### src/rtl/ldl_slice_arbiter.sv
`timescale 1ns/1ps
// ldl_slice_arbiter
// Time-slice round-robin arbiter. One downstream resource is shared among N
// requesters. A grant lasts until the owner drops req, or until the internal
// slice counter reaches max (>= compare), whichever comes first. At the end
// of a slice, arbitration restarts at the owner's successor, so the old
// owner is searched last. The new grant follows with no idle cycle.
//
// Ports
//   clk        clock, rising edge
//   rst        synchronous, active-high reset
//   req[N]     per-requester request level
//   max[W]     slice limit; a slice lasts at most max+1 cycles (sampled live)
//   gnt[N]     registered one-hot grant, zero when idle
//   gnt_id     registered index of current owner (holds last owner when idle)
//   busy       registered, high while a grant is active
//   slice_cnt  registered cycles elapsed in the current slice
//   last       combinational: final cycle of a slice the owner still wants
module ldl_slice_arbiter #(
    parameter int N     = 4,
    parameter int WIDTH = 8,
    localparam int IDW  = (N > 1) ? $clog2(N) : 1
) (
    input  logic             clk,
    input  logic             rst,
    input  logic [N-1:0]     req,
    input  logic [WIDTH-1:0] max,
    output logic [N-1:0]     gnt,
    output logic [IDW-1:0]   gnt_id,
    output logic             busy,
    output logic [WIDTH-1:0] slice_cnt,
    output logic             last
);

    typedef enum logic {IDLE, GRANT} state_t;

    state_t           state_reg, state_next;
    logic [N-1:0]     gnt_reg, gnt_next;
    logic [IDW-1:0]   gnt_id_reg, gnt_id_next;
    logic [IDW-1:0]   ptr_reg, ptr_next;
    logic [WIDTH-1:0] slice_cnt_reg, slice_cnt_next;

    logic [IDW-1:0]   succ;
    logic             owner_req;
    logic             expired;
    logic             slice_end;

    logic [IDW-1:0]   search_start;
    logic [2*N-1:0]   req_dbl;
    logic [2*N-1:0]   req_shift;
    logic [N-1:0]     req_rot;
    logic             win_found;
    logic [IDW-1:0]   win_off;
    logic [IDW:0]     win_sum;
    logic [IDW-1:0]   win_id;
    logic [N-1:0]     win_onehot;

    // Successor of the current owner, modulo N (N need not be a power of two).
    assign succ = (gnt_id_reg == IDW'(N - 1)) ? '0 : gnt_id_reg + IDW'(1);

    // gnt is one-hot of the owner and all-zero when idle, so this is req[owner]
    // already qualified by busy.
    assign owner_req = |(req & gnt_reg);
    assign expired   = (slice_cnt_reg >= max);
    assign slice_end = !owner_req || expired;

    // Searching from the owner's successor puts the owner itself last, which
    // is exactly the "re-grant only if nobody else wants it" rule.
    assign search_start = (state_reg == GRANT) ? succ : ptr_reg;

    // Rotate req so that bit 0 is the search start; a doubled vector makes the
    // modulo-N wrap a plain shift.
    assign req_dbl   = {req, req};
    assign req_shift = req_dbl >> search_start;
    assign req_rot   = req_shift[N-1:0];

    always_comb begin
        win_found = 1'b0;
        win_off   = '0;
        for (int i = N - 1; i >= 0; i--) begin
            if (req_rot[i]) begin
                win_found = 1'b1;
                win_off   = IDW'(i);
            end
        end
    end

    // Map the rotated offset back to an absolute requester index.
    assign win_sum = {1'b0, search_start} + {1'b0, win_off};
    assign win_id  = (win_sum >= (IDW+1)'(N)) ? IDW'(win_sum - (IDW+1)'(N))
                                              : win_sum[IDW-1:0];

    genvar gi;
    generate
        for (gi = 0; gi < N; gi++) begin : g_onehot
            assign win_onehot[gi] = (win_id == IDW'(gi));
        end
    endgenerate

    always_comb begin
        state_next     = state_reg;
        gnt_next       = gnt_reg;
        gnt_id_next    = gnt_id_reg;
        ptr_next       = ptr_reg;
        slice_cnt_next = slice_cnt_reg;
        case (state_reg)
            IDLE: begin
                gnt_next       = '0;
                slice_cnt_next = '0;
                if (win_found) begin
                    gnt_next    = win_onehot;
                    gnt_id_next = win_id;
                    state_next  = GRANT;
                end
            end
            GRANT: begin
                if (!slice_end) begin
                    // Cannot wrap: expiry ends the slice at max at the latest.
                    slice_cnt_next = slice_cnt_reg + WIDTH'(1);
                end else begin
                    ptr_next       = succ;
                    slice_cnt_next = '0;
                    if (win_found) begin
                        gnt_next    = win_onehot;
                        gnt_id_next = win_id;
                    end else begin
                        gnt_next   = '0;
                        state_next = IDLE;
                    end
                end
            end
            default: begin
                state_next     = IDLE;
                gnt_next       = '0;
                slice_cnt_next = '0;
            end
        endcase
    end

    always_ff @(posedge clk) begin
        if (rst) begin
            state_reg     <= IDLE;
            gnt_reg       <= '0;
            gnt_id_reg    <= '0;
            ptr_reg       <= '0;
            slice_cnt_reg <= '0;
        end else begin
            state_reg     <= state_next;
            gnt_reg       <= gnt_next;
            gnt_id_reg    <= gnt_id_next;
            ptr_reg       <= ptr_next;
            slice_cnt_reg <= slice_cnt_next;
        end
    end

    assign gnt       = gnt_reg;
    assign gnt_id    = gnt_id_reg;
    assign busy      = (state_reg == GRANT);
    assign slice_cnt = slice_cnt_reg;
    assign last      = expired && owner_req;

endmodule

### config.mk
export PLATFORM = ihp-sg13g2
export DESIGN_NAME = ldl_slice_arbiter
export DESIGN_NICKNAME = d
export VERILOG_FILES = /design/src/rtl/ldl_slice_arbiter.sv
export SDC_FILE = /design/constraint.sdc
export NUM_CORES = 1
export LEC_CHECK = 0
export BUFFER_PORTS_ARGS = -buffer_cell sg13g2_buf_2
export CAP_MARGIN = 20
export CORE_AREA = 20 20 100 122
export DETAILED_ROUTE_END_ITERATION = 10
export DIE_AREA = 0 0 120 142
export PLACE_DENSITY_LB_ADDON = 0.25
export SYNTH_ARGS = -nofsm -noshare
export SYNTH_HDL_FRONTEND = slang
export SYNTH_SLANG_ARGS = --single-unit
### constraint.sdc
create_clock -name clk -period 2.35 [get_ports clk]
set_input_delay 0.235 -clock clk [delete_from_list [all_inputs] [get_ports clk]]
set_output_delay 0.235 -clock clk [all_outputs]
set_load 0.02 [all_outputs]
==> impl_metrics.csv, run 1 <==
group,metric,value,unit
outcome,status,"finished, final reports clean",
worst_hold_path,min_path_cells,2,
routing,wirelength,4.56,mm
global_routing,grt_pass1_vias,1136,
floorplanning,initial_core_util,27.3,%
finish,final_cell_mix,"buf_2 (29), dfrbpq_1 (17), tiehi (17)",
finish,drive_gt1_share,18.9,%
worst_setup_path,required,2.12,ns
finish,antennaDiodeCount,0,
worst_setup_path,crit_path_top_delay_cell,"dfrbpq_1",
sta,fin_tns_setup,0,ns
worst_setup_path,worst-path-stages,6,
worst_setup_path,startpoint,"slice_cnt[2]$_SDFF_PP0_",
pwr,p_clk_share,21.0,%
floorplanning,num_rows,26,
floorplanning,tapCellCount,0,
worst_setup_path,crit_buf_inv,1,
clocking,clock_sinks,17,
clocking,cts_buffers,5,
clocking,clk_path_buf_depth,2,
synthesis,ys_ff_latch,17,
clocking,cts_hold_buf,0,
synthesis,synth-main-ff-cell,"dfrbpq_1",
synthesis,ys_seq_area_share,39.0,%
worst_setup_path,slowest_delay,0.25,ns
worst_setup_path,arrival,1.22,ns
finish,largest_reg_flops,8,
sta,max_clock_freq,0.685,GHz
floorplanning,core,7830,um^2
routing,vias,1153,
synthesis,syn-cell-area,2140,um^2
global_routing,grt_max_degree,9,
floorplanning,die_w,120,um
clocking,htree_levels,2,
placed_design,dp_hpwl,3.69,mm
synthesis,synthCells,148,
sta,rsz0062_at_grt,"no",
finish,postLayoutCellArea,2610,um^2
worst_setup_path,ff2ff_path_depth,6,
pwr,combPwrFrac,19.7,%
sta,fin_worst_skew,0.00339,ns
finish,syn_to_final_growth,21.9,%
sta,period_minus_slack,1.46,ns
routing,drtIter0Drc,56,
clocking,post-cts-setup-buffers,0,
floorplanning,die_area,17000,um^2
sta,drv_fanout,0,
run,drv_cap,0,
sta,setup-violations-final,0,
global_routing,overflow,0,
worst_setup_path,reg2reg_from,"slice_cnt[2]$_SDFF_PP0_",
routing,drc,0,
routing,wl_per_cell,22.7,um
global_routing,antenna_found_initial,0,
floorplanning,die_height,142,um
worst_setup_path,crit_path_max_fanout,7,
worst_hold_path,hold-path-endpoint,"busy$_SDFF_PP0_",
floorplanning,io_pins,30,
placed_design,place_area,2520,um^2
clocking,cts_tree,"done",
clocking,clkTransAtPathRegs,0.04,ns
pwr,powerDensity,281,nW/um^2
pwr,swShare,23.3,%
finish,layout_commonest_cell,"buf_2",
sta,slew_headroom,86.7,%
pwr,p_switching,0.171,mW
finish,nets,214,
pwr,p_leak,329,nW
sta,hold_violations,0,
worst_hold_path,hp-class,"in2reg",
routing,ant_nets,0,
clocking,post_cts_resized,0,
placed_design,place.gp.congestion,0.525,
global_routing,grtUsageTotal,3.82,%
sta,tightest_slew,0.333,ns
worst_hold_path,worstHoldStart,"rst",
pwr,ir_drop,1.34,mV
worst_setup_path,start_kind,"register",
synthesis,synth.distinct_cells,30,
worst_setup_path,reg2reg_setup_slack,0.92,ns
routing,viasPerCell,5.74,
placed_design,port_buffers,29,
worst_setup_path,critPathKind,"reg2out",
global_routing,grt_pass1_wl,7.02,mm
worst_setup_path,cpLargestDelayFamily,"compound AO/OA/AOI/OAI gates",
synthesis,ys_warn_count,1,
sta,finalCritPeriodShare,62.1,%
worst_setup_path,regToRegEndpoint,"gnt_id[0]$_SDFFE_PP0P_",
synthesis,syn_area_per_cell,14.4,um^2
clocking,clock_latency,0.19,ns
routing,first_pass_iters,4,
pwr,pwr-share-seq,59.3,%
clocking,ctsRootBufferMaster,"buf_4",
worst_setup_path,cp_cell_sequence,"xor2_1, nor3_2, a221oi_1, or2_1, a22oi_1, buf_2",
sta,report.final.slew_viol_count,0,
pwr,internal_power,0.562,mW
worst_setup_path,crit_path_end_kind,"output port",
synthesized netlist by cell type (4+ instances only):
| master | count | area [um^2] |
|---|---|---|
| dfrbpq_1 | 17 | 833 |
| nand3_1 | 5 | 45.4 |
| a221oi_1 | 6 | 87.1 |
| nand4_1 | 6 | 65.3 |
| a22oi_1 | 5 | 54.2 |
| nand2_1 | 5 | 36.3 |
| buf_1 | 4 | 29.0 |
| nand2b_1 | 10 | 90.7 |
| or2_1 | 6 | 54.4 |
| a21oi_1 | 9 | 81.6 |
| inv_1 | 8 | 43.5 |
| and2_1 | 4 | 36.3 |
| nor2b_1 | 7 | 63.5 |
| xor2_1 | 5 | 72.6 |
| xnor2_1 | 4 | 58.1 |
| o21ai_1 | 11 | 99.8 |
| nor2_1 | 8 | 58.1 |
| nor3_1 | 10 | 90.7 |
worst max-delay path by stage:
stage	endpoint	slack, ns
3_5_place_dp	gnt_id[1]$_SDFFE_PP0P_	0.87
4_1_cts	last	0.86
3_3_place_gp	gnt_id[1]$_SDFFE_PP0P_	0.87
5_1_grt	last	0.77
6_report	last	0.89
2_1_floorplan	gnt_id[0]$_SDFFE_PP0P_	1.09
power groups by stage:
stage	combinational, mW	sequential, mW	clock [mW]
floorplan	0.0906	0.445	0
global placement	0.145	0.440	0
detailed placement	0.144	0.440	0
CTS	0.144	0.435	0.160
global route	0.160	0.437	0.171
finish	0.144	0.435	0.154
logic make-up (layout without fill, tap and decap cells):
logic type / after synthesis / in the layout / synth area share [%]
xor+xnor: 9 / 9 / 6.11
compound gates: 35 / 35 / 17.6
mux: 2 / 2 / 1.70
other cells: 1 / 17 / 0.340
simple gates: 72 / 72 / 31.9
flops: 17 / 17 / 39.0
buf+inv: 12 / 49 / 3.40
worst reg2reg max path: cells and delay by family, from the launching register on:
| family | cells | stage delay, ns |
|---|---|---|
| AOI/OAI and AO/OA | 3 | 0.67 |
| and+or+nand+nor | 1 | 0.05 |
| DFF | 1 | 0.25 |
| muxes | 1 | 0.21 |
| xor gates and xnor gates | 1 | 0.15 |
final cells by class:
class                           count  area (um^2)
Clock buffer                        5         72.6
Clock inverter                      3         16.3
Fill cell                         553         5230
Inverter                            8         43.5
Multi-Input combinational cell    118         1220
Sequential cell                    17          833
Tie cell                           17          123
Timing Repair Buffer               33          292
per-layer routing:
metal / global-route usage [%] / part of all wire [%] / wire length [um] / vias to the layer above
Metal1: - / - / - / 632
Metal2: 9.59 / 53 / 2400 / 498
Metal3: 6.12 / 45 / 2050 / 23
Metal4: 0 / 2.5 / 112 / 0
Metal5: 0 / 0 / 0 / -
stage by stage:
stage / power [mW] / utilization [%] / hold WS, ns / std cells / setup slack [ns]
floorplan: 0.535 / - / 0.294 / 164 / 1.09
finish: 0.733 / 33.3 / 0.213 / 201 / 0.891
detailed placement: 0.583 / 32.1 / 0.298 / 193 / 0.867
global route: 0.768 / 33.3 / 0.202 / 201 / 0.773
CTS: 0.740 / 33.3 / 0.205 / 201 / 0.857
global placement: 0.585 / 32.1 / 0.306 / 193 / 0.870
Power figures use the tool's default switching activity.
==> run 2: changes to the inputs <==
==> constraint.sdc (replaced) <==
create_clock -name clk -period 1.3 [get_ports clk]
set_input_delay 0.13 -clock clk [delete_from_list [all_inputs] [get_ports clk]]
set_output_delay 0.13 -clock clk [all_outputs]
set_load 0.02 [all_outputs]
==> run 2 against run 1 <==
Combinational power up 94%; sequential power rose by 82%; cell count grew 6.0%.
==> impl_metrics.csv, run 2 (same netlist as run 1, synthesis figures left out) <==
group,metric,value,unit
outcome,status,"finished, final reports clean",
clocking,cts_hold_buf,0,
pwr,ir_drop,4.73,mV
sta,fin_tns_setup,0,ns
floorplanning,die_height,142,um
worst_setup_path,required,1.17,ns
clocking,clk_path_buf_depth,2,
worst_setup_path,crit_path_end_kind,"output port",
worst_hold_path,hp-class,"in2reg",
routing,drc,0,
floorplanning,die_w,120,um
clocking,cts_tree,"done",
finish,antennaDiodeCount,0,
floorplanning,tapCellCount,0,
sta,hold_violations,0,
routing,viasPerCell,5.56,
pwr,powerDensity,498,nW/um^2
run,drv_cap,0,
pwr,p_leak,325,nW
floorplanning,initial_core_util,27.3,%
floorplanning,die_area,17000,um^2
sta,setup-violations-final,0,
finish,drive_gt1_share,21.6,%
global_routing,grt_pass1_wl,7.33,mm
global_routing,antenna_found_initial,0,
routing,wl_per_cell,22.1,um
finish,final_cell_mix,"buf_2 (31), tiehi (17), buf_1 (14)",
finish,num-fill-cells,545,
finish,syn_to_final_growth,26.7,%
clocking,ctsRootBufferMaster,"buf_4",
finish,largest_reg_flops,8,
routing,wl_metal3,2.17,mm
floorplanning,io_pins,30,
worst_setup_path,crit_path_max_fanout,3,
placed_design,place.gp.congestion,0.520,
floorplanning,num_rows,26,
routing,wl_metal4,26,um
routing,wl_metal2,2.50,mm
worst_setup_path,ff2ff_path_depth,8,
floorplanning,core,7830,um^2
clocking,htree_levels,2,
global_routing,grt_pass1_vias,1207,
sta,finalCritPeriodShare,92.2,%
global_routing,overflow,0,
finish,layout_commonest_cell,"buf_2",
global_routing,grt_max_degree,9,
placed_design,port_buffers,29,
sta,fin_worst_skew,0.00339,ns
sta,report.final.slew_viol_count,0,
routing,drtIter0Drc,34,
sta,max_clock_freq,0.835,GHz
clocking,clock_sinks,17,
routing,first_pass_iters,3,
worst_setup_path,arrival,1.07,ns
routing,vias,1185,
sta,tightest_slew,0.185,ns
worst_setup_path,critPathKind,"reg2out",
global_routing,grtUsageTotal,3.96,%
routing,wirelength,4.70,mm
sta,period_minus_slack,1.20,ns
clocking,clkTransAtPathRegs,0.04,ns
finish,nets,226,
worst_hold_path,min_path_cells,2,
sta,slew_headroom,92.6,%
worst_setup_path,start_kind,"register",
routing,ant_nets,0,
sta,rsz0062_at_grt,"no",
clocking,clock_latency,0.19,ns
clocking,cts_buffers,5,
sta,whs,0.131,ns
sta,drv_fanout,0,
placed_design,dp_hpwl,3.75,mm
[run 2: cell count changes in the layout (fill, tap and decap cells not counted)]
cell	change
buf_1	+10
dfrbpq_1	-4
dfrbpq_2	+4
buf_2	+2
nand2_1	-1
nand2_2	+1
or2_1	-1
or2_2	+1
[run 2: repair_timing]
item                                    CTS  global route
gates resized for setup                   1             6
endpoints found under the hold margin     0             0
endpoints found under the setup margin    2             4
pin swaps                                 1             5
setup buffers                             0             5
[run 2: final cells by class]
cell class / count / area (um^2) / area share (%)
sequential: 17 / 840 / 31.0
clock inverter: 3 / 16.3 / 0.603
multi-input combinational: 118 / 1230 / 45.4
timing repair buffer: 45 / 383 / 14.1
clock buffer: 5 / 72.6 / 2.68
inverter: 8 / 43.5 / 1.61
tie: 17 / 123 / 4.55
[run 2: final timing paths]
check                                          endpoint  slack [ns]                    start
worst max-delay path                               last        0.10  slice_cnt[2]$_SDFF_PP0_
worst min-delay path            ptr_reg[0]$_SDFFE_PP0P_        0.13                      rst
worst max register to register      gnt[2]$_SDFFE_PP0P_        0.11   gnt_id[1]$_SDFFE_PP0P_
worst min register to register      gnt[3]$_SDFFE_PP0P_        0.31      gnt[3]$_SDFFE_PP0P_
[run 2: report_power, final]
part | switching (mW) | internal [mW]
clock network | 0.132 | 0.148
logic | 0.155 | 0.124
registers | 0.0284 | 0.761
[run 2: layer usage]
layer	up-vias	GRT usage [%]	part of all wire, %
Metal1	657	-	-
Metal2	517	9.44	53
Metal3	11	6.70	46
Metal4	0	0	0.55
Metal5	-	0	0
[run 2: critical path, cell delays in order (launching register included)]
cell and delay, ns:
dfrbpq_1 0.19, xor2_1 0.12, nor3_2 0.04, a221oi_1 0.18
or2_2 0.16, a22oi_1 0.06, buf_2 0.12
[run 2: metrics by stage]
step	setup slack [ns]	cells	util, %	total power [mW]	cell area [um^2]
after global placement	0.0193	200	32.8	1.06	2570
after floorplan	0.0424	164	-	0.968	2250
after CTS	0.00214	208	34.0	1.35	2660
after detailed placement	0.0196	200	32.8	1.06	2570
final	0.102	213	34.6	1.35	2710
after global routing	0.00636	213	34.6	1.42	2710
==> run 3: changes to the inputs <==
--- a/config.mk
+++ b/config.mk
@@ -6,11 +6,10 @@
 export NUM_CORES = 1
 export LEC_CHECK = 0
 export BUFFER_PORTS_ARGS = -buffer_cell sg13g2_buf_2
-export CAP_MARGIN = 20
 export CORE_AREA = 20 20 100 122
 export DETAILED_ROUTE_END_ITERATION = 10
 export DIE_AREA = 0 0 120 142
-export PLACE_DENSITY_LB_ADDON = 0.25
+export PLACE_DENSITY = 0.49
 export SYNTH_ARGS = -nofsm -noshare
 export SYNTH_HDL_FRONTEND = slang
 export SYNTH_SLANG_ARGS = --single-unit
==> run 3 against run 2 <==
Critical path depth grew 1; clock skew shrank 0.00069 ns; via count shrank 2.8%; wire length grew 0.60%; largest power group unchanged.
==> impl_metrics.csv, run 3 (same netlist as run 1, synthesis figures left out) <==
group,metric,value,unit
placed_design,dp_hpwl,3.77,mm
finish,layout_commonest_cell,"buf_2",
sta,fin_tns_setup,0,ns
sta,fin_worst_skew,0.00270,ns
sta,whs,0.132,ns
run,drv_cap,0,
clocking,ctsRootBufferMaster,"buf_4",
sta,hold_violations,0,
global_routing,grt_util_metal3,6.72,%
global_routing,grtUsageTotal,4.07,%
finish,fin_cells,207,
sta,slew_headroom,92.5,%
floorplanning,die_area,17000,um^2
clocking,clkTransAtPathRegs,0.04,ns
worst_setup_path,start_kind,"register",
floorplanning,num_rows,26,
worst_setup_path,critPathKind,"reg2reg",
routing,wirelength,4.73,mm
sta,rsz0062_at_grt,"no",
floorplanning,tapCellCount,0,
finish,multi_input_area,1240,um^2
placed_design,placedCellCount,197,
global_routing,grt_pass1_wl,7.62,mm
clocking,clock_sinks,17,
clocking,htree_levels,2,
floorplanning,die_height,142,um
clocking,clock_latency,0.19,ns
sta,period_minus_slack,1.21,ns
placed_design,place.gp.congestion,0.518,
pwr,ir_drop,2.26,mV
sta,setup-violations-final,0,
global_routing,antenna_found_initial,0,
sta,drv_fanout,0,
routing,ant_nets,0,
worst_setup_path,crit_path_end_kind,"register",
global_routing,grt_max_degree,9,
worst_setup_path,crit_path_max_fanout,8,
floorplanning,core,7830,um^2
sta,finalCritPeriodShare,93.0,%
sta,max_clock_freq,0.827,GHz
global_routing,grt.busiest_layer,"Metal2",
finish,drive_gt1_share,23.2,%
clocking,cts_hold_buf,0,
finish,final_util,34.2,%
placed_design,place_area,2550,um^2
finish,num-fill-cells,565,
pwr,powerDensity,502,nW/um^2
placed_design,port_buffers,29,
finish,final_cell_mix,"buf_2 (33), tiehi (17), dfrbpq_1 (14)",
outcome,status,"finished, final reports clean",
routing,viasPerCell,5.57,
worst_setup_path,cp_cell_sequence,"xor2_1, nor3_2, a221oi_1, or2_2, buf_2, nand2_2, nor3_1",
global_routing,use_metal2,9.93,%
sta,layout_setup_ws,0.0907,ns
worst_setup_path,arrival,1.26,ns
pwr,power.total,1.34,mW
finish,antennaDiodeCount,0,
sta,tightest_slew,0.187,ns
clocking,cts_tree,"done",
routing,first_pass_iters,4,
worst_setup_path,crit_path_top_delay_cell,"dfrbpq_1",
clocking,cts_buffers,5,
worst_hold_path,hp-class,"in2reg",
placed_design,post-place-ws,0.0785,ns
global_routing,grt_pass1_vias,1238,
global_routing,overflow,0,
routing,drtIter0Drc,61,
sta,report.final.slew_viol_count,0,
finish,seq_area,838,um^2
finish,nets,220,
routing,vias,1152,
global_routing,grt.metal4_usage,0,%
worst_setup_path,crit_buf_inv,1,
floorplanning,io_pins,30,
worst_setup_path,cpLargestDelayFamily,"simple AND/OR/NAND/NOR gates",
pwr,p_leak,323,nW
floorplanning,initial_core_util,27.3,%
floorplanning,die_w,120,um
finish,largest_reg_flops,8,
finish,postLayoutCellArea,2670,um^2
worst_setup_path,slowest_delay,0.22,ns
finish,syn_to_final_growth,25.1,%
routing,wl_per_cell,22.8,um
clocking,clk_path_buf_depth,2,
routing,drc,0,
worst_setup_path,required,1.35,ns
[run 3: cell types whose count changed in the layout (fill, tap and decap cells not counted), sizes merged]
cell | previous run | this run
buf | 50 | 44
[run 3: path summary, 6_finish.rpt]
kind	start	slack (ns)	end	depth (start not counted)
max reg2reg	slice_cnt[2]$_SDFF_PP0_	0.09	slice_cnt[1]$_SDFF_PP0_	7
max	slice_cnt[2]$_SDFF_PP0_	0.09	slice_cnt[1]$_SDFF_PP0_	7
min reg2reg	gnt[3]$_SDFFE_PP0P_	0.31	gnt[3]$_SDFFE_PP0P_	2
min	rst	0.13	ptr_reg[0]$_SDFFE_PP0P_	2
[run 3: layout make-up]
| class | count | area share, % |
|---|---|---|
| Clock buffer | 5 | 2.71 |
| Clock inverter | 3 | 0.611 |
| Inverter | 8 | 1.63 |
| Multi-Input combinational cell | 118 | 46.3 |
| Sequential cell | 17 | 31.3 |
| Tie cell | 17 | 4.61 |
| Timing Repair Buffer | 39 | 12.8 |
[run 3: timing repair]
item	in CTS	in global routing
pin swaps	1	3
resized for setup	2	6
setup buffers	2	0
setup endpoints to repair	1	9
[run 3: routing by layer]
layer	routed length (um)	part of all wire, %	vias up
Metal1	-	-	646
Metal5	0	0	-
Metal3	2180	46	8
Metal2	2520	53	498
Metal4	26	0.55	0
[run 3: where the power goes]
group          switching, mW  total, mW  internal (mW)
logic                  0.161      0.280          0.119
clock network          0.133      0.282          0.148
registers             0.0227      0.781          0.758
